==> config.mk <==
export PLATFORM = ihp-sg13g2
export DESIGN_NAME = imem_responder
export DESIGN_NICKNAME = d
export VERILOG_FILES = /design/src/rtl/imem_responder.sv
export SDC_FILE = /design/constraint.sdc
export NUM_CORES = 1
export LEC_CHECK = 0
export BUFFER_PORTS_ARGS = -buffer_cell sg13g2_buf_2
export CORE_UTILIZATION = 35
export CTS_CLUSTER_SIZE = 5
export DETAILED_ROUTE_END_ITERATION = 10
export PLACE_DENSITY = 0.55
export REMOVE_ABC_BUFFERS = 1
export SLEW_MARGIN = 15
export SYNTH_ARGS = -nofsm -noshare
export SYNTH_HDL_FRONTEND = slang
export SYNTH_SLANG_ARGS = --single-unit
==> constraint.sdc <==
create_clock -name clk_i -period 2 [get_ports clk_i]
set_clock_uncertainty 0.05 [all_clocks]
set_input_delay 0.5 -clock clk_i [delete_from_list [all_inputs] [get_ports clk_i]]
set_output_delay 0.5 -clock clk_i [all_outputs]
set_load 0.03 [all_outputs]
==> src/rtl/imem_responder.sv <==
// Instruction-memory responder: queues fetch addresses from the IF stage,
// issues in-order reads to the backing memory, returns instruction words with
// one cycle of latency, and supports flushing queued and in-flight fetches.
module imem_responder #(
    parameter int ADDR_LEN = 32,
    parameter int INSN_LEN = 32,
    parameter int DEPTH    = 4
) (
    input  logic                clk_i,
    input  logic                reset_ni,
    input  logic [ADDR_LEN-1:0] iaddr_i,
    input  logic                ireq_i,
    input  logic                kill_i,
    output logic                stall_o,
    output logic [INSN_LEN-1:0] idata_o,
    output logic                ivalid_o,
    output logic                mem_req_o,
    output logic [ADDR_LEN-1:0] mem_addr_o,
    input  logic                mem_gnt_i,
    input  logic                mem_rvalid_i,
    input  logic [INSN_LEN-1:0] mem_rdata_i
);

    // Pointer index width; pointers carry one extra wrap bit on top of it.
    localparam int PW = (DEPTH > 1) ? $clog2(DEPTH) : 1;
    // Counter width: must be able to hold the value DEPTH itself.
    localparam int CW = PW + 1;

    logic [ADDR_LEN-1:0] fifo_mem [DEPTH];
    logic [PW:0]         wr_ptr;
    logic [PW:0]         rd_ptr;
    logic [CW-1:0]       outstanding;
    logic [CW-1:0]       discard;

    logic full;
    logic empty;
    logic push;
    logic pop;
    logic rsp;
    logic [ADDR_LEN-1:0] head_addr;

    // Queue status, handshakes and the memory-side request derived from the head entry.
    always_comb begin
        empty      = (wr_ptr == rd_ptr);
        full       = (wr_ptr[PW-1:0] == rd_ptr[PW-1:0]) && (wr_ptr[PW] != rd_ptr[PW]);
        push       = ireq_i && !full && !kill_i;
        mem_req_o  = !empty && !kill_i && (outstanding < CW'(DEPTH));
        pop        = mem_req_o && mem_gnt_i;
        rsp        = mem_rvalid_i && (outstanding != '0);
        head_addr  = fifo_mem[rd_ptr[PW-1:0]];
        mem_addr_o = {head_addr[ADDR_LEN-1:2], 2'b00};
        stall_o    = full;
    end

    // Address storage; contents need no reset because the pointers define validity.
    always_ff @(posedge clk_i) begin
        if (push) begin
            fifo_mem[wr_ptr[PW-1:0]] <= iaddr_i;
        end
    end

    // Queue pointers; a flush empties the queue by snapping the read pointer to the write pointer.
    always_ff @(posedge clk_i or negedge reset_ni) begin
        if (!reset_ni) begin
            wr_ptr <= '0;
            rd_ptr <= '0;
        end else if (kill_i) begin
            rd_ptr <= wr_ptr;
        end else begin
            if (push) begin
                wr_ptr <= wr_ptr + 1'b1;
            end
            if (pop) begin
                rd_ptr <= rd_ptr + 1'b1;
            end
        end
    end

    // In-flight read count; responses with nothing in flight are ignored entirely.
    always_ff @(posedge clk_i or negedge reset_ni) begin
        if (!reset_ni) begin
            outstanding <= '0;
        end else begin
            outstanding <= outstanding + CW'(pop) - CW'(rsp);
        end
    end

    // Number of stale responses still to be swallowed after a flush.
    always_ff @(posedge clk_i or negedge reset_ni) begin
        if (!reset_ni) begin
            discard <= '0;
        end else if (kill_i) begin
            discard <= outstanding - CW'(rsp);
        end else if (rsp && (discard != '0)) begin
            discard <= discard - 1'b1;
        end
    end

    // Registered response path: forward live read data, suppress stale or flushed data.
    always_ff @(posedge clk_i or negedge reset_ni) begin
        if (!reset_ni) begin
            idata_o  <= '0;
            ivalid_o <= 1'b0;
        end else if (kill_i) begin
            idata_o  <= '0;
            ivalid_o <= 1'b0;
        end else if (rsp && (discard == '0)) begin
            idata_o  <= mem_rdata_i;
            ivalid_o <= 1'b1;
        end else begin
            ivalid_o <= 1'b0;
        end
    end

endmodule

==> summary.md, run 1 <==
| Metric | Value |
|---|---|
| Hold depth | 3 |
| Max-fanout violation count | 1 |
| Pwr Density | 858 mW/mm^2 |
| Hold WS | 243 ps |
| Simple logic cell fraction of the synthesized area | 0.0765 |
| Num tapcells | 0 |
| Main combinational cell family by area after synthesis | multiplexers |
| Clock Root Buffer | buf_8 |
| Via count | 4915 |
| Largest net degree at the start of global routing | 17 |
| Buf+Inv Stages, Crit Path | 2 |
| DP Wirelength | 20.2 mm |
| Cells after DPL | 805 |
| Core area | 0.0389 sq mm |
| Synth cell count leaders | dfrbpq_1 (165), mux2_1 (123), nand2_1 (71) |
| Worst relative slew slack | 0.843 |
| Synth area leader | dfrbpq_1 |
| R2R cell count | 7 |
| Syn avg cell area | 25.5 sq um |
| Total stage count of the critical path | 4 |
| Seq/Total Area, Yosys | 0.587 |
| Compound-Gate Fraction of Synth Area | 0.0298 |
| Final ANT Viol Nets | 0 |
| Ant diodes | 0 |
| Slowest CP cell | dfrbpq_1 |
| RSZ-0062 raised after global routing | false |
| Fmax | 530 MHz |
| Hold-fix buffers, CTS | 0 |
| Post-synth top flop | dfrbpq_1 |
| Post-synth top area share | 0.587 |
| Post-synthesis mux area share | 0.245 |
| CP startpoint kind | flip-flop |
| Filler cells | 2226 |
| Crit path DAT | 1340 ps |
| Total congestion overflow | 0 |
| Area of placed instances | 0.0156 sq mm |
| Worst-path fanout max | 7 |
| Xor and xnor fraction of the mapped netlist area | 0.00844 |
| Number of port buffers | 132 |
| Setup TNS Final | 0 ps |
| Max cap viols | 0 |
| Status | complete, but fails checks |
| CP delay by family, top | buffers and inverters |
| Yosys reg bits | 165 |
| Count leader, synth | dfrbpq_1 |
| Initial Utilization | 0.354 |
| CP cell instances | xor2_1 > nor3_2 > buf_1 > buf_2 |
| Final Non-Filler Cells | 860 |
| Origin of the worst setup path | wr_ptr[0] |
| Clock sink count | 165 |
| CTS H-tree lvls | 5 |
| CTS tree | built |
| Worst hold path class | in2reg |
| Final worst path period need | 1890 ps |
| Cell Area, Synth | 0.0138 sq mm |
| Top Ports | 137 |
| Overall routed net length | 26.7 mm |
| CTS buffer count | 49 |
| DR WL/cell | 31.0 um |
| Initial DRC count | 238 |
| Hold Violations, Final | 0 |
| Worst vdd ir | 0.00993 V |
| Vias in the first global route | 5603 |
| CTS Buffer Depth | 3 |
| Gpl congestion | 0.512 |
| Area Growth Syn to Fin | 25.1% |
| Post-route DRC | 0 |
| GRT Overall Usage | 0.0655 |
| Max Slew Vio Count | 0 |
| Latest clock arrival within the worst-skew pair | 380 ps |
| Die width | 233 um |
| Count of final setup violators | 0 |
| Violated checks | max-fanout violations |
| Die height | 233 um |
| Synth cell types | 34 |
| Synth area leaders | dfrbpq_1 (59%), mux2_1 (16%), mux4_1 (8.3%) |
| WS Path Type | reg2out |
| Nets | 927 |
| Worst-path clk slew | 30 ps |
| First-pass GRT wire length | 40.6 mm |
| Drt first pass iters | 4 |
| YS warnings | 1 |
| Worst slew pin tran | 394 ps |
| Share of cells above drive strength 1 | 0.245 |
| Max incr delay on CP | 290 ps |
| Post-place setup slack | 231 ps |
| PnR worst setup slack | 115 ps |
| Die area | 0.0544 sq mm |
| Initial antenna violation count | 0 |
| LEAKAGE | 1480 nW |
| Core Rows | 52 |
| Tcrit/Tclk final | 0.943 |
| Post-route design area | 0.0172 sq mm |
| Post-Syn Instances | 539 |
| Crit path required time | 1450 ps |
| Element type at the critical path end | primary output |
| Worst r2r src | wr_ptr[0] |
| Worst Hold Launch | mem_rdata_i[13] |
| Via/cell ratio | 5.72 |
==> what timing repair did <==
action | CTS | global route
cloned | 0 | 0
gates resized for setup | 3 | 10
setup buffers | 0 | 1
pin swaps | 0 | 1
endpoints found under the setup margin | 6 | 32
==> path summary, 6_finish.rpt <==
kind                       slack, ps              end
max                              110          stall_o
min                              240      idata_o[13]
max reg2reg                      350  fifo_mem[2][18]
min reg2reg                      250       idata_o[1]
max in group asynchronous       1100        wr_ptr[0]
min in group asynchronous        310      idata_o[21]
==> cell usage in the layout (no fill, tap or decap), types with 6 or more instances in the layout <==
cell / Yosys / final
a21oi_1: 34 / 34
buf_1: 18 / 36
buf_16: 4 / 16
buf_2: 8 / 146
buf_8: 13 / 37
dfrbpq_1: 165 / 163
inv_1: 4 / 9
mux2_1: 123 / 123
mux4_1: 30 / 30
nand2_1: 71 / 71
nand2b_1: 6 / 6
nor2_1: 9 / 9
o21ai_1: 7 / 7
tiehi: 1 / 120
==> power by group <==
group          switching [mW]  internal (mW)
clock network            1.08           2.38
registers               0.564           6.45
logic                    2.10           2.18
==> state kept, by name, summed over array words and instances (netlist names) <==
name	cells
fifo_mem	120
idata_o	32
discard	3
outstanding	3
rd_ptr	3
wr_ptr	3
ivalid_o	1
==> area by class of cell <==
type | instances | area, sq um | share of cell area
timing repair buffer | 190 | 1740 | 0.101
sequential | 165 | 8090 | 0.470
clock buffer | 49 | 1500 | 0.0874
inverter | 4 | 21.8 | 0.00126
tie | 122 | 885 | 0.0514
multi-input combinational | 325 | 4950 | 0.288
clock inverter | 5 | 27.2 | 0.00158
==> stage by stage <==
stage               power, mW   util
floorplan                9.93      -
global placement         11.2  0.401
detailed placement       11.3  0.402
CTS                      14.8  0.441
global route             15.4  0.443
finish                   14.8  0.443
==> per-layer routing <==
layer   share of wire  up-vias  global-route usage  routed length, um
Metal4         0.0076        0                   0                202
Metal2           0.49     2268               0.146              13100
Metal1              -     2612                   -                  -
Metal5              0        -                   0                  0
Metal3           0.50       35               0.119              13400
==> tightest hold or removal path, delay by kind of cell <==
| family | cells | cell delay [ps] |
|---|---|---|
| buffers and inverters | 1 | 60 |
| AOI/OAI and AO/OA | 1 | 50 |
| and+or+nand+nor | 1 | 30 |
==> kinds of logic (layout without fill, tap and decap cells) <==
group	Yosys count	in the layout
muxes	153	153
buffers and inverters	47	248
other	2	122
DFF	165	165
xor gates and xnor gates	8	8
and+or+nand+nor	120	120
AOI/OAI and AO/OA	44	44
Note: power is estimated with default switching activity, not from simulation.
==> run 2, diff against run 1 <==
--- a/config.mk
+++ b/config.mk
@@ -9,9 +9,10 @@
 export CORE_UTILIZATION = 35
 export CTS_CLUSTER_SIZE = 5
 export DETAILED_ROUTE_END_ITERATION = 10
-export PLACE_DENSITY = 0.55
+export PLACE_DENSITY = 0.57
 export REMOVE_ABC_BUFFERS = 1
 export SLEW_MARGIN = 15
 export SYNTH_ARGS = -nofsm -noshare
 export SYNTH_HDL_FRONTEND = slang
 export SYNTH_SLANG_ARGS = --single-unit
+export TNS_END_PERCENT = 30
==> constraint.sdc (replaced) <==
create_clock -name clk_i -period 1.62 [get_ports clk_i]
set_clock_uncertainty 0.05 [all_clocks]
set_input_delay 0.405 -clock clk_i [delete_from_list [all_inputs] [get_ports clk_i]]
set_output_delay 0.405 -clock clk_i [all_outputs]
set_load 0.03 [all_outputs]
==> run 2 against run 1 <==
  * Worst setup slack lost 82 ps
  * Critical path type unchanged
  * Largest cell class unchanged
  * Non-clock buffer count grew 17
  * Sequential share of layout area shrank 1.4 points
  * Critical endpoint is now mem_addr_o[3]
  * The run still ends with max-fanout violations unresolved
==> summary.md, run 2 (synthesis results as in run 1) <==
| Metric | Value |
|---|---|
| Worst vdd ir | 0.0122 V (was 0.00993 V) |
| Hold Violations, Final | 0 (unchanged) |
| First-pass GRT wire length | 37.8 mm (was 40.6 mm) |
| Count of final setup violators | 0 (unchanged) |
| RSZ-0062 raised after global routing | true (was false) |
| Gpl congestion | 0.507 (was 0.512) |
| Nets | 944 (was 927) |
| Largest net degree at the start of global routing | 17 (unchanged) |
| Final ANT Viol Nets | 0 (unchanged) |
| R2R cell count | 8 (was 7) |
| Tcrit/Tclk final | 0.979 |
| Element type at the critical path end | primary output (unchanged) |
| Crit path required time | 1160 ps (was 1450 ps) |
| Power Total | 18.7 mW (was 14.8 mW) |
| Drt first pass iters | 4 (unchanged) |
| Clock Root Buffer | buf_8 (unchanged) |
| Initial Utilization | 0.354 (unchanged) |
| Setup TNS Final | 0 ps (unchanged) |
| Top Ports | 137 (unchanged) |
| Crit path DAT | 1130 ps (was 1340 ps) |
| Max cap viols | 0 (unchanged) |
| Post-route DRC | 0 (unchanged) |
| CP endpoint | mem_addr_o[3] (was stall_o) |
| Combinational share of power | 0.313 (was 0.290) |
| Origin of the worst setup path | rd_ptr[0] (was wr_ptr[0]) |
| Max Slew Vio Count | 0 (unchanged) |
| Worst r2r src | rd_ptr[2] (was wr_ptr[0]) |
| Core area | 0.0389 sq mm (unchanged) |
| Metal2 WL | 12.0 mm (was 13.1 mm) |
| Via count | 4760 (was 4915) |
| Register-to-register setup slack | 140 ps (was 350 ps) |
| Num tapcells | 0 (unchanged) |
| Worst-path fanout max | 8 (was 7) |
| Via/cell ratio | 5.43 (was 5.72) |
| Clock power share | 0.228 (was 0.235) |
| Worst relative slew slack | 0.881 (was 0.843) |
| Vias in the first global route | 5425 (was 5603) |
| Die width | 233 um (unchanged) |
| Worst slew pin tran | 300 ps (was 394 ps) |
| Core Rows | 52 (unchanged) |
| Metal4 Routed Length | 17 um (was 202 um) |
| Worst-path clk slew | 20 ps (was 30 ps) |
| DP Wirelength | 18.6 mm (was 20.2 mm) |
| Area Growth Syn to Fin | 28.9% (was 25.1%) |
| Latest clock arrival within the worst-skew pair | 370 ps (was 380 ps) |
| Commonest non-fill, non-tap cell in the layout | dfrbpq_1 (unchanged) |
| GRT Overall Usage | 0.0608 (was 0.0655) |
| Initial antenna violation count | 0 (unchanged) |
| Sw frac | 0.243 (was 0.254) |
| Die area | 0.0544 sq mm (unchanged) |
| Max-fanout violation count | 1 (unchanged) |
| Share of cells above drive strength 1 | 0.258 (was 0.245) |
| Initial DRC count | 111 (was 238) |
| CTS buffer count | 49 (unchanged) |
| Fmax | 630 MHz |
| Psw | 4.54 mW (was 3.75 mW) |
| Final worst path period need | 1590 ps |
| Commonest non-fill, non-tap cells in the layout | dfrbpq_1 (161), mux2_1 (123), tiehi (120), buf_2 (116), nand2_1 (71) (was dfrbpq_1 (163), buf_2 (146), mux2_1 (123), tiehi (120), nand2_1 (71)) |
| Die height | 233 um (unchanged) |
| Total congestion overflow | 0 (unchanged) |
| CP startpoint kind | flip-flop (unchanged) |
| WS Path Type | reg2out (unchanged) |
| FF-to-FF End | fifo_mem[0][8] (was fifo_mem[2][18]) |
| CTS Buffer Depth | 3 (unchanged) |
| Max reg flops | 120 (unchanged) |
| Ant diodes | 0 (unchanged) |
| Overall routed net length | 24.7 mm (was 26.7 mm) |
| CTS H-tree lvls | 5 (unchanged) |
| Violated checks | max-fanout violations (unchanged) |
| CTS tree | built (unchanged) |
| Number of port buffers | 132 (unchanged) |
| Clock sink count | 165 (unchanged) |
| Hold-fix buffers, CTS | 0 (unchanged) |
| DR WL Metal3 | 12.6 mm (was 13.4 mm) |
| DR WL/cell | 28.1 um (was 31.0 um) |
| Final Non-Filler Cells | 877 (was 860) |
| Seq pwr share | 0.459 (was 0.475) |
| Status | complete, but fails checks (unchanged) |
| LEAKAGE | 1450 nW (was 1480 nW) |
| Worst hold path class | in2reg (unchanged) |
| Pwr Density | 1050 mW/mm^2 (was 858 mW/mm^2) |
| Cells after DPL | 812 (was 805) |
| Internal power | 14.1 mW (was 11.0 mW) |
-- run 2: cell types whose count changed in the layout (fill, tap and decap cells not counted) --
cell      delta
buf_1        +5
and2_1       -1
buf_4       +31
buf_2       -30
dfrbpq_2     +2
and2_2       +1
dfrbpq_1     -2
buf_16       +2
buf_8        +9
-- run 2: worst min path at each step --
stage / startpoint / to / slack, ps / cells after the start
after detailed placement: idata_o[13] / idata_o[13] / 240 / 2
final: mem_rdata_i[13] / idata_o[13] / 160 / 3
after CTS: mem_rdata_i[5] / idata_o[5] / 120 / 3
after global placement: idata_o[4] / idata_o[4] / 240 / 2
after global routing: mem_rdata_i[5] / idata_o[5] / 130 / 3
after floorplan: wr_ptr[2] / wr_ptr[2] / 240 / 1
-- run 2: per-layer routing --
layer | GRT usage | share of wire | up-vias
Metal2 | 0.132 | 0.49 | 2105
Metal5 | 0 | 0 | -
Metal4 | 0 | 0.00069 | 0
Metal3 | 0.112 | 0.51 | 10
Metal1 | - | - | 2645
-- run 2: worst max-delay path: stages, from the launching register on --
cell and delay (ps):
dfrbpq_2 210, buf_8 100, buf_16 90, mux4_1 250, buf_4 110
-- run 2: through the flow --
stage	hold slack, ps	worst slack, ps	cell area [sq um]	util
global placement	236	85.9	15800	0.405
global route	127	-51.4	17700	0.456
finish	157	33.2	17700	0.456
detailed placement	239	78.4	15800	0.405
CTS	123	-38.5	17500	0.450
floorplan	240	-1500	13900	-
-- run 2: layout make-up --
type | instances | area (sq um)
clock inverters | 5 | 27.2
tie cells | 122 | 885
multi-input cells | 325 | 4960
inverters | 4 | 21.8
fillers | 2221 | 21100
repair buffers | 207 | 2260
clock buffers | 49 | 1500
flip-flops and latches | 165 | 8090
-- run 2: what timing repair did --
item / in CTS / in global routing
gates cloned: 0 / 0
endpoints found under the setup margin: 30 / 30
setup buffers: 2 / 9
pin swaps: 4 / 3
resized for setup: 36 / 27
-- run 2: power groups by stage --
| stage | Combinational (mW) | Clock, mW | Sequential (mW) |
|---|---|---|---|
| CTS | 5.60 | 4.34 | 8.61 |
| floorplan | 3.46 | 0 | 8.80 |
| global placement | 5.26 | 0 | 8.61 |
| finish | 5.84 | 4.26 | 8.58 |
| global route | 6.27 | 4.51 | 8.72 |
| detailed placement | 5.27 | 0 | 8.64 |
==> run 3, diff against run 2 <==
--- a/config.mk
+++ b/config.mk
@@ -5,6 +5,7 @@
 export SDC_FILE = /design/constraint.sdc
 export NUM_CORES = 1
 export LEC_CHECK = 0
+export ABC_AREA = 1
 export BUFFER_PORTS_ARGS = -buffer_cell sg13g2_buf_2
 export CORE_UTILIZATION = 35
 export CTS_CLUSTER_SIZE = 5
==> run 3 against run 2 <==
  * The run ends with max-fanout violations, negative setup slack unresolved
  * Sequential share of layout area increased by 0.37 points
  * Sequential power decreased by 4.7%
  * Flip-flop and latch count unchanged
  * Worst setup slack got worse by 100 ps
  * Final cell count increased by 31%
  * Hold slack got worse by 4.6 ps
  * Total power decreased by 9.7%
  * Global-route usage increased by 0.15 points
  * Register-to-register slack got worse by 40 ps
  * Critical endpoint is now mem_addr_o[13]
  * Largest power group unchanged
==> summary.md, run 3 <==
| Metric | Value |
|---|---|
| Status | complete, but fails checks (unchanged) |
| Violated checks | max-fanout violations, negative setup slack (was max-fanout violations) |
| Post-route design area | 0.0176 sq mm (was 0.0177 sq mm) |
| Synth area leaders | dfrbpq_1 (59%), o21ai_1 (15%), nand2_1 (8.7%) (was dfrbpq_1 (59%), mux2_1 (16%), mux4_1 (8.3%)) |
| Initial DRC count | 192 (was 111) |
| Post-synth top area share | 0.593 (was 0.587) |
| Worst-path clk slew | 30 ps (was 20 ps) |
| Die height | 232 um (was 233 um) |
| Final worst path period need | 1690 ps (was 1590 ps) |
| Buf+Inv Stages, Crit Path | 4 (was 3) |
| Post-synth top flop | dfrbpq_1 (unchanged) |
| Pwr Density | 959 mW/mm^2 (was 1050 mW/mm^2) |
| CP startpoint kind | flip-flop (unchanged) |
| Max reg flops | 120 (unchanged) |
| CP cell instances | nor2_2 > buf_8 > buf_16 > buf_16 > a22oi_1 > o21ai_1 > buf_2 (was buf_8 > buf_16 > mux4_1 > buf_4) |
| Seq/Total Area, Yosys | 0.593 (was 0.587) |
| Post-Syn Instances | 794 (was 539) |
| Max-fanout violation count | 1 (unchanged) |
| Ant diodes | 0 (unchanged) |
| Num tapcells | 0 (unchanged) |
| Post-route DRC | 0 (unchanged) |
| Commonest non-fill, non-tap cells in the layout | o21ai_1 (221), nand2_1 (163), dfrbpq_1 (163), buf_2 (158), tiehi (120) (was dfrbpq_1 (161), mux2_1 (123), tiehi (120), buf_2 (116), nand2_1 (71)) |
| Core area | 0.0379 sq mm (was 0.0389 sq mm) |
| Worst-path fanout max | 8 (unchanged) |
| Initial antenna violation count | 0 (unchanged) |
| Max Slew Vio Count | 0 (unchanged) |
| Power Total | 16.9 mW (was 18.7 mW) |
| Synth cell types | 25 (was 34) |
| Final Non-Filler Cells | 1149 (was 877) |
| Share of cells above drive strength 1 | 0.224 (was 0.258) |
| Core Rows | 51 (was 52) |
| Crit path required time | 1160 ps (about the same) |
| Finished Core Util | 0.464 (was 0.456) |
| DR WL Metal3 | 13.2 mm (was 12.6 mm) |
| Number of port buffers | 132 (unchanged) |
| Count of final setup violators | 29 (was 0) |
| Crit path DAT | 1230 ps (was 1130 ps) |
| Most frequent CP cell | buf_16 |
| CP delay by family, top | buffers and inverters (unchanged) |
| Vias in the first global route | 6235 (was 5425) |
| Worst vdd ir | 0.0185 V (was 0.0122 V) |
| CTS tree | built (unchanged) |
| Top Ports | 137 (unchanged) |
| Initial Utilization | 0.359 (was 0.354) |
| Synth area leader | dfrbpq_1 (unchanged) |
| RSZ-0062 raised after global routing | true (unchanged) |
| Latest clock arrival within the worst-skew pair | 370 ps (about the same) |
| Via/cell ratio | 5.26 (was 5.43) |
| WS Path Type | reg2out (unchanged) |
| Max incr delay on CP | 240 ps (was 250 ps) |
| Hold Violations, Final | 0 (unchanged) |
| YS warnings | 1 (unchanged) |
| Via count | 6043 (was 4760) |
| Total congestion overflow | 0 (unchanged) |
| Synth cell count leaders | o21ai_1 (221), dfrbpq_1 (165), nand2_1 (164) (was dfrbpq_1 (165), mux2_1 (123), nand2_1 (71)) |
| Gpl congestion | 0.527 (was 0.507) |
| Slowest CP cell | dfrbpq_2 (was mux4_1) |
| LEAKAGE | 1390 nW (was 1450 nW) |
| CTS buffer count | 49 (unchanged) |
| Largest net degree at the start of global routing | 17 (unchanged) |
| DR WL/cell | 22.4 um (was 28.1 um) |
| Nets | 1216 (was 944) |
| Die width | 232 um (was 233 um) |
| Cells after DPL | 1088 (was 812) |
| CTS Buffer Depth | 3 (unchanged) |
| CTS H-tree lvls | 5 (unchanged) |
| Filler cells | 2249 (was 2221) |
| Metal4 Routed Length | 342 um (was 17 um) |
| Area Growth Syn to Fin | 29.1% (was 28.9%) |
| Overall routed net length | 25.8 mm (was 24.7 mm) |
| Syn avg cell area | 17.2 sq um (was 25.5 sq um) |
| Commonest non-fill, non-tap cell in the layout | o21ai_1 (was dfrbpq_1) |
| Worst relative slew slack | 0.900 (was 0.881) |
| Worst slew pin tran | 250 ps (was 300 ps) |
| Die area | 0.0540 sq mm (was 0.0544 sq mm) |
| Count leader, synth | o21ai_1 (was dfrbpq_1) |
| DP Wirelength | 19.8 mm (was 18.6 mm) |
| Post-place setup slack | 86.9 ps (was 78.4 ps) |
| Element type at the critical path end | primary output (unchanged) |
| Max cap viols | 0 (unchanged) |
| Cell Area, Synth | 0.0136 sq mm (was 0.0138 sq mm) |
| Area of placed instances | 0.0157 sq mm (was 0.0158 sq mm) |
| Clock sink count | 165 (unchanged) |
| Metal2 WL | 12.3 mm (was 12.0 mm) |
| Worst hold path class | in2reg (unchanged) |
| PnR worst setup slack | -67.2 ps (was 33.2 ps) |
| First-pass GRT wire length | 39.2 mm (was 37.8 mm) |
| Final ANT Viol Nets | 0 (unchanged) |
| Drt first pass iters | 4 (unchanged) |
| Yosys reg bits | 165 (unchanged) |
| Fmax | 593 MHz (was 630 MHz) |
| Tcrit/Tclk final | 1.04 (was 0.979) |
| Clock Root Buffer | buf_8 (unchanged) |
| GRT Overall Usage | 0.0624 (was 0.0608) |
==> run 3: layout make-up <==
| class | instances | area (sq um) | share of cell area |
|---|---|---|---|
| flip-flops and latches | 165 | 8090 | 0.460 |
| multi-input cells | 495 | 4260 | 0.242 |
| repair buffers | 234 | 2390 | 0.136 |
| clock buffers | 49 | 1500 | 0.0855 |
| tie cells | 122 | 885 | 0.0503 |
| inverters | 79 | 441 | 0.0251 |
| clock inverters | 5 | 27.2 | 0.00155 |
==> run 3: path summary, 6_finish.rpt <==
| path | startpoint | cells past startpoint | to | slack [ps] |
|---|---|---|---|---|
| setup / recovery | rd_ptr[0] | 7 | mem_addr_o[13] | -70 |
| hold reg to reg | fifo_mem[3][27] | 2 | fifo_mem[3][27] | 240 |
| min in group asynchronous | reset_ni | 1 | idata_o[6] | 230 |
| max in group asynchronous | reset_ni | 3 | idata_o[14] | 880 |
| hold / removal | mem_rdata_i[9] | 3 | idata_o[9] | 150 |
| setup reg to reg | rd_ptr[0] | 12 | fifo_mem[0][29] | 100 |
==> run 3: per-layer routing <==
layer	track usage	share of wire
Metal2	0.134	0.48
Metal4	0	0.013
Metal3	0.116	0.51
Metal5	0	0.00023
==> run 3: cell families (layout without fill, tap and decap cells) <==
group,count (synthesis),in the layout,synth area share
AO/OA/AOI/OAI,259,259,0.177
AND/OR/NAND/NOR,228,228,0.127
flip-flops,165,165,0.593
buffers and inverters,132,367,0.0936
XOR/XNOR,8,8,0.00852
other,2,122,0.00107
==> run 3: what timing repair did <==
item | 4_1_cts | 5_1_grt
hold buffers | 0 | 0
pin swaps | 4 | 8
setup buffers | 6 | 2
resized for setup | 43 | 26
setup endpoints to repair | 32 | 42
endpoints found under the hold margin | 0 | 0
==> run 3: report_power, final <==
group	switching [mW]	internal [mW]
Combinational	2.60	1.81
Sequential	0.529	7.65
Clock	1.33	2.94
==> run 3: per-stage QoR <==
stage / TNS, ps / hold slack (ps)
finish: -697 / 153
global route: -3260 / 124
CTS: -1200 / 127
detailed placement: 0 / 231
global placement: 0 / 228
floorplan: -79760 / 218
==> run 3: tightest hold or removal path, cell delays in order <==
cell     delay (ps)
buf_2            60
nand2_1          30
o21ai_1          40
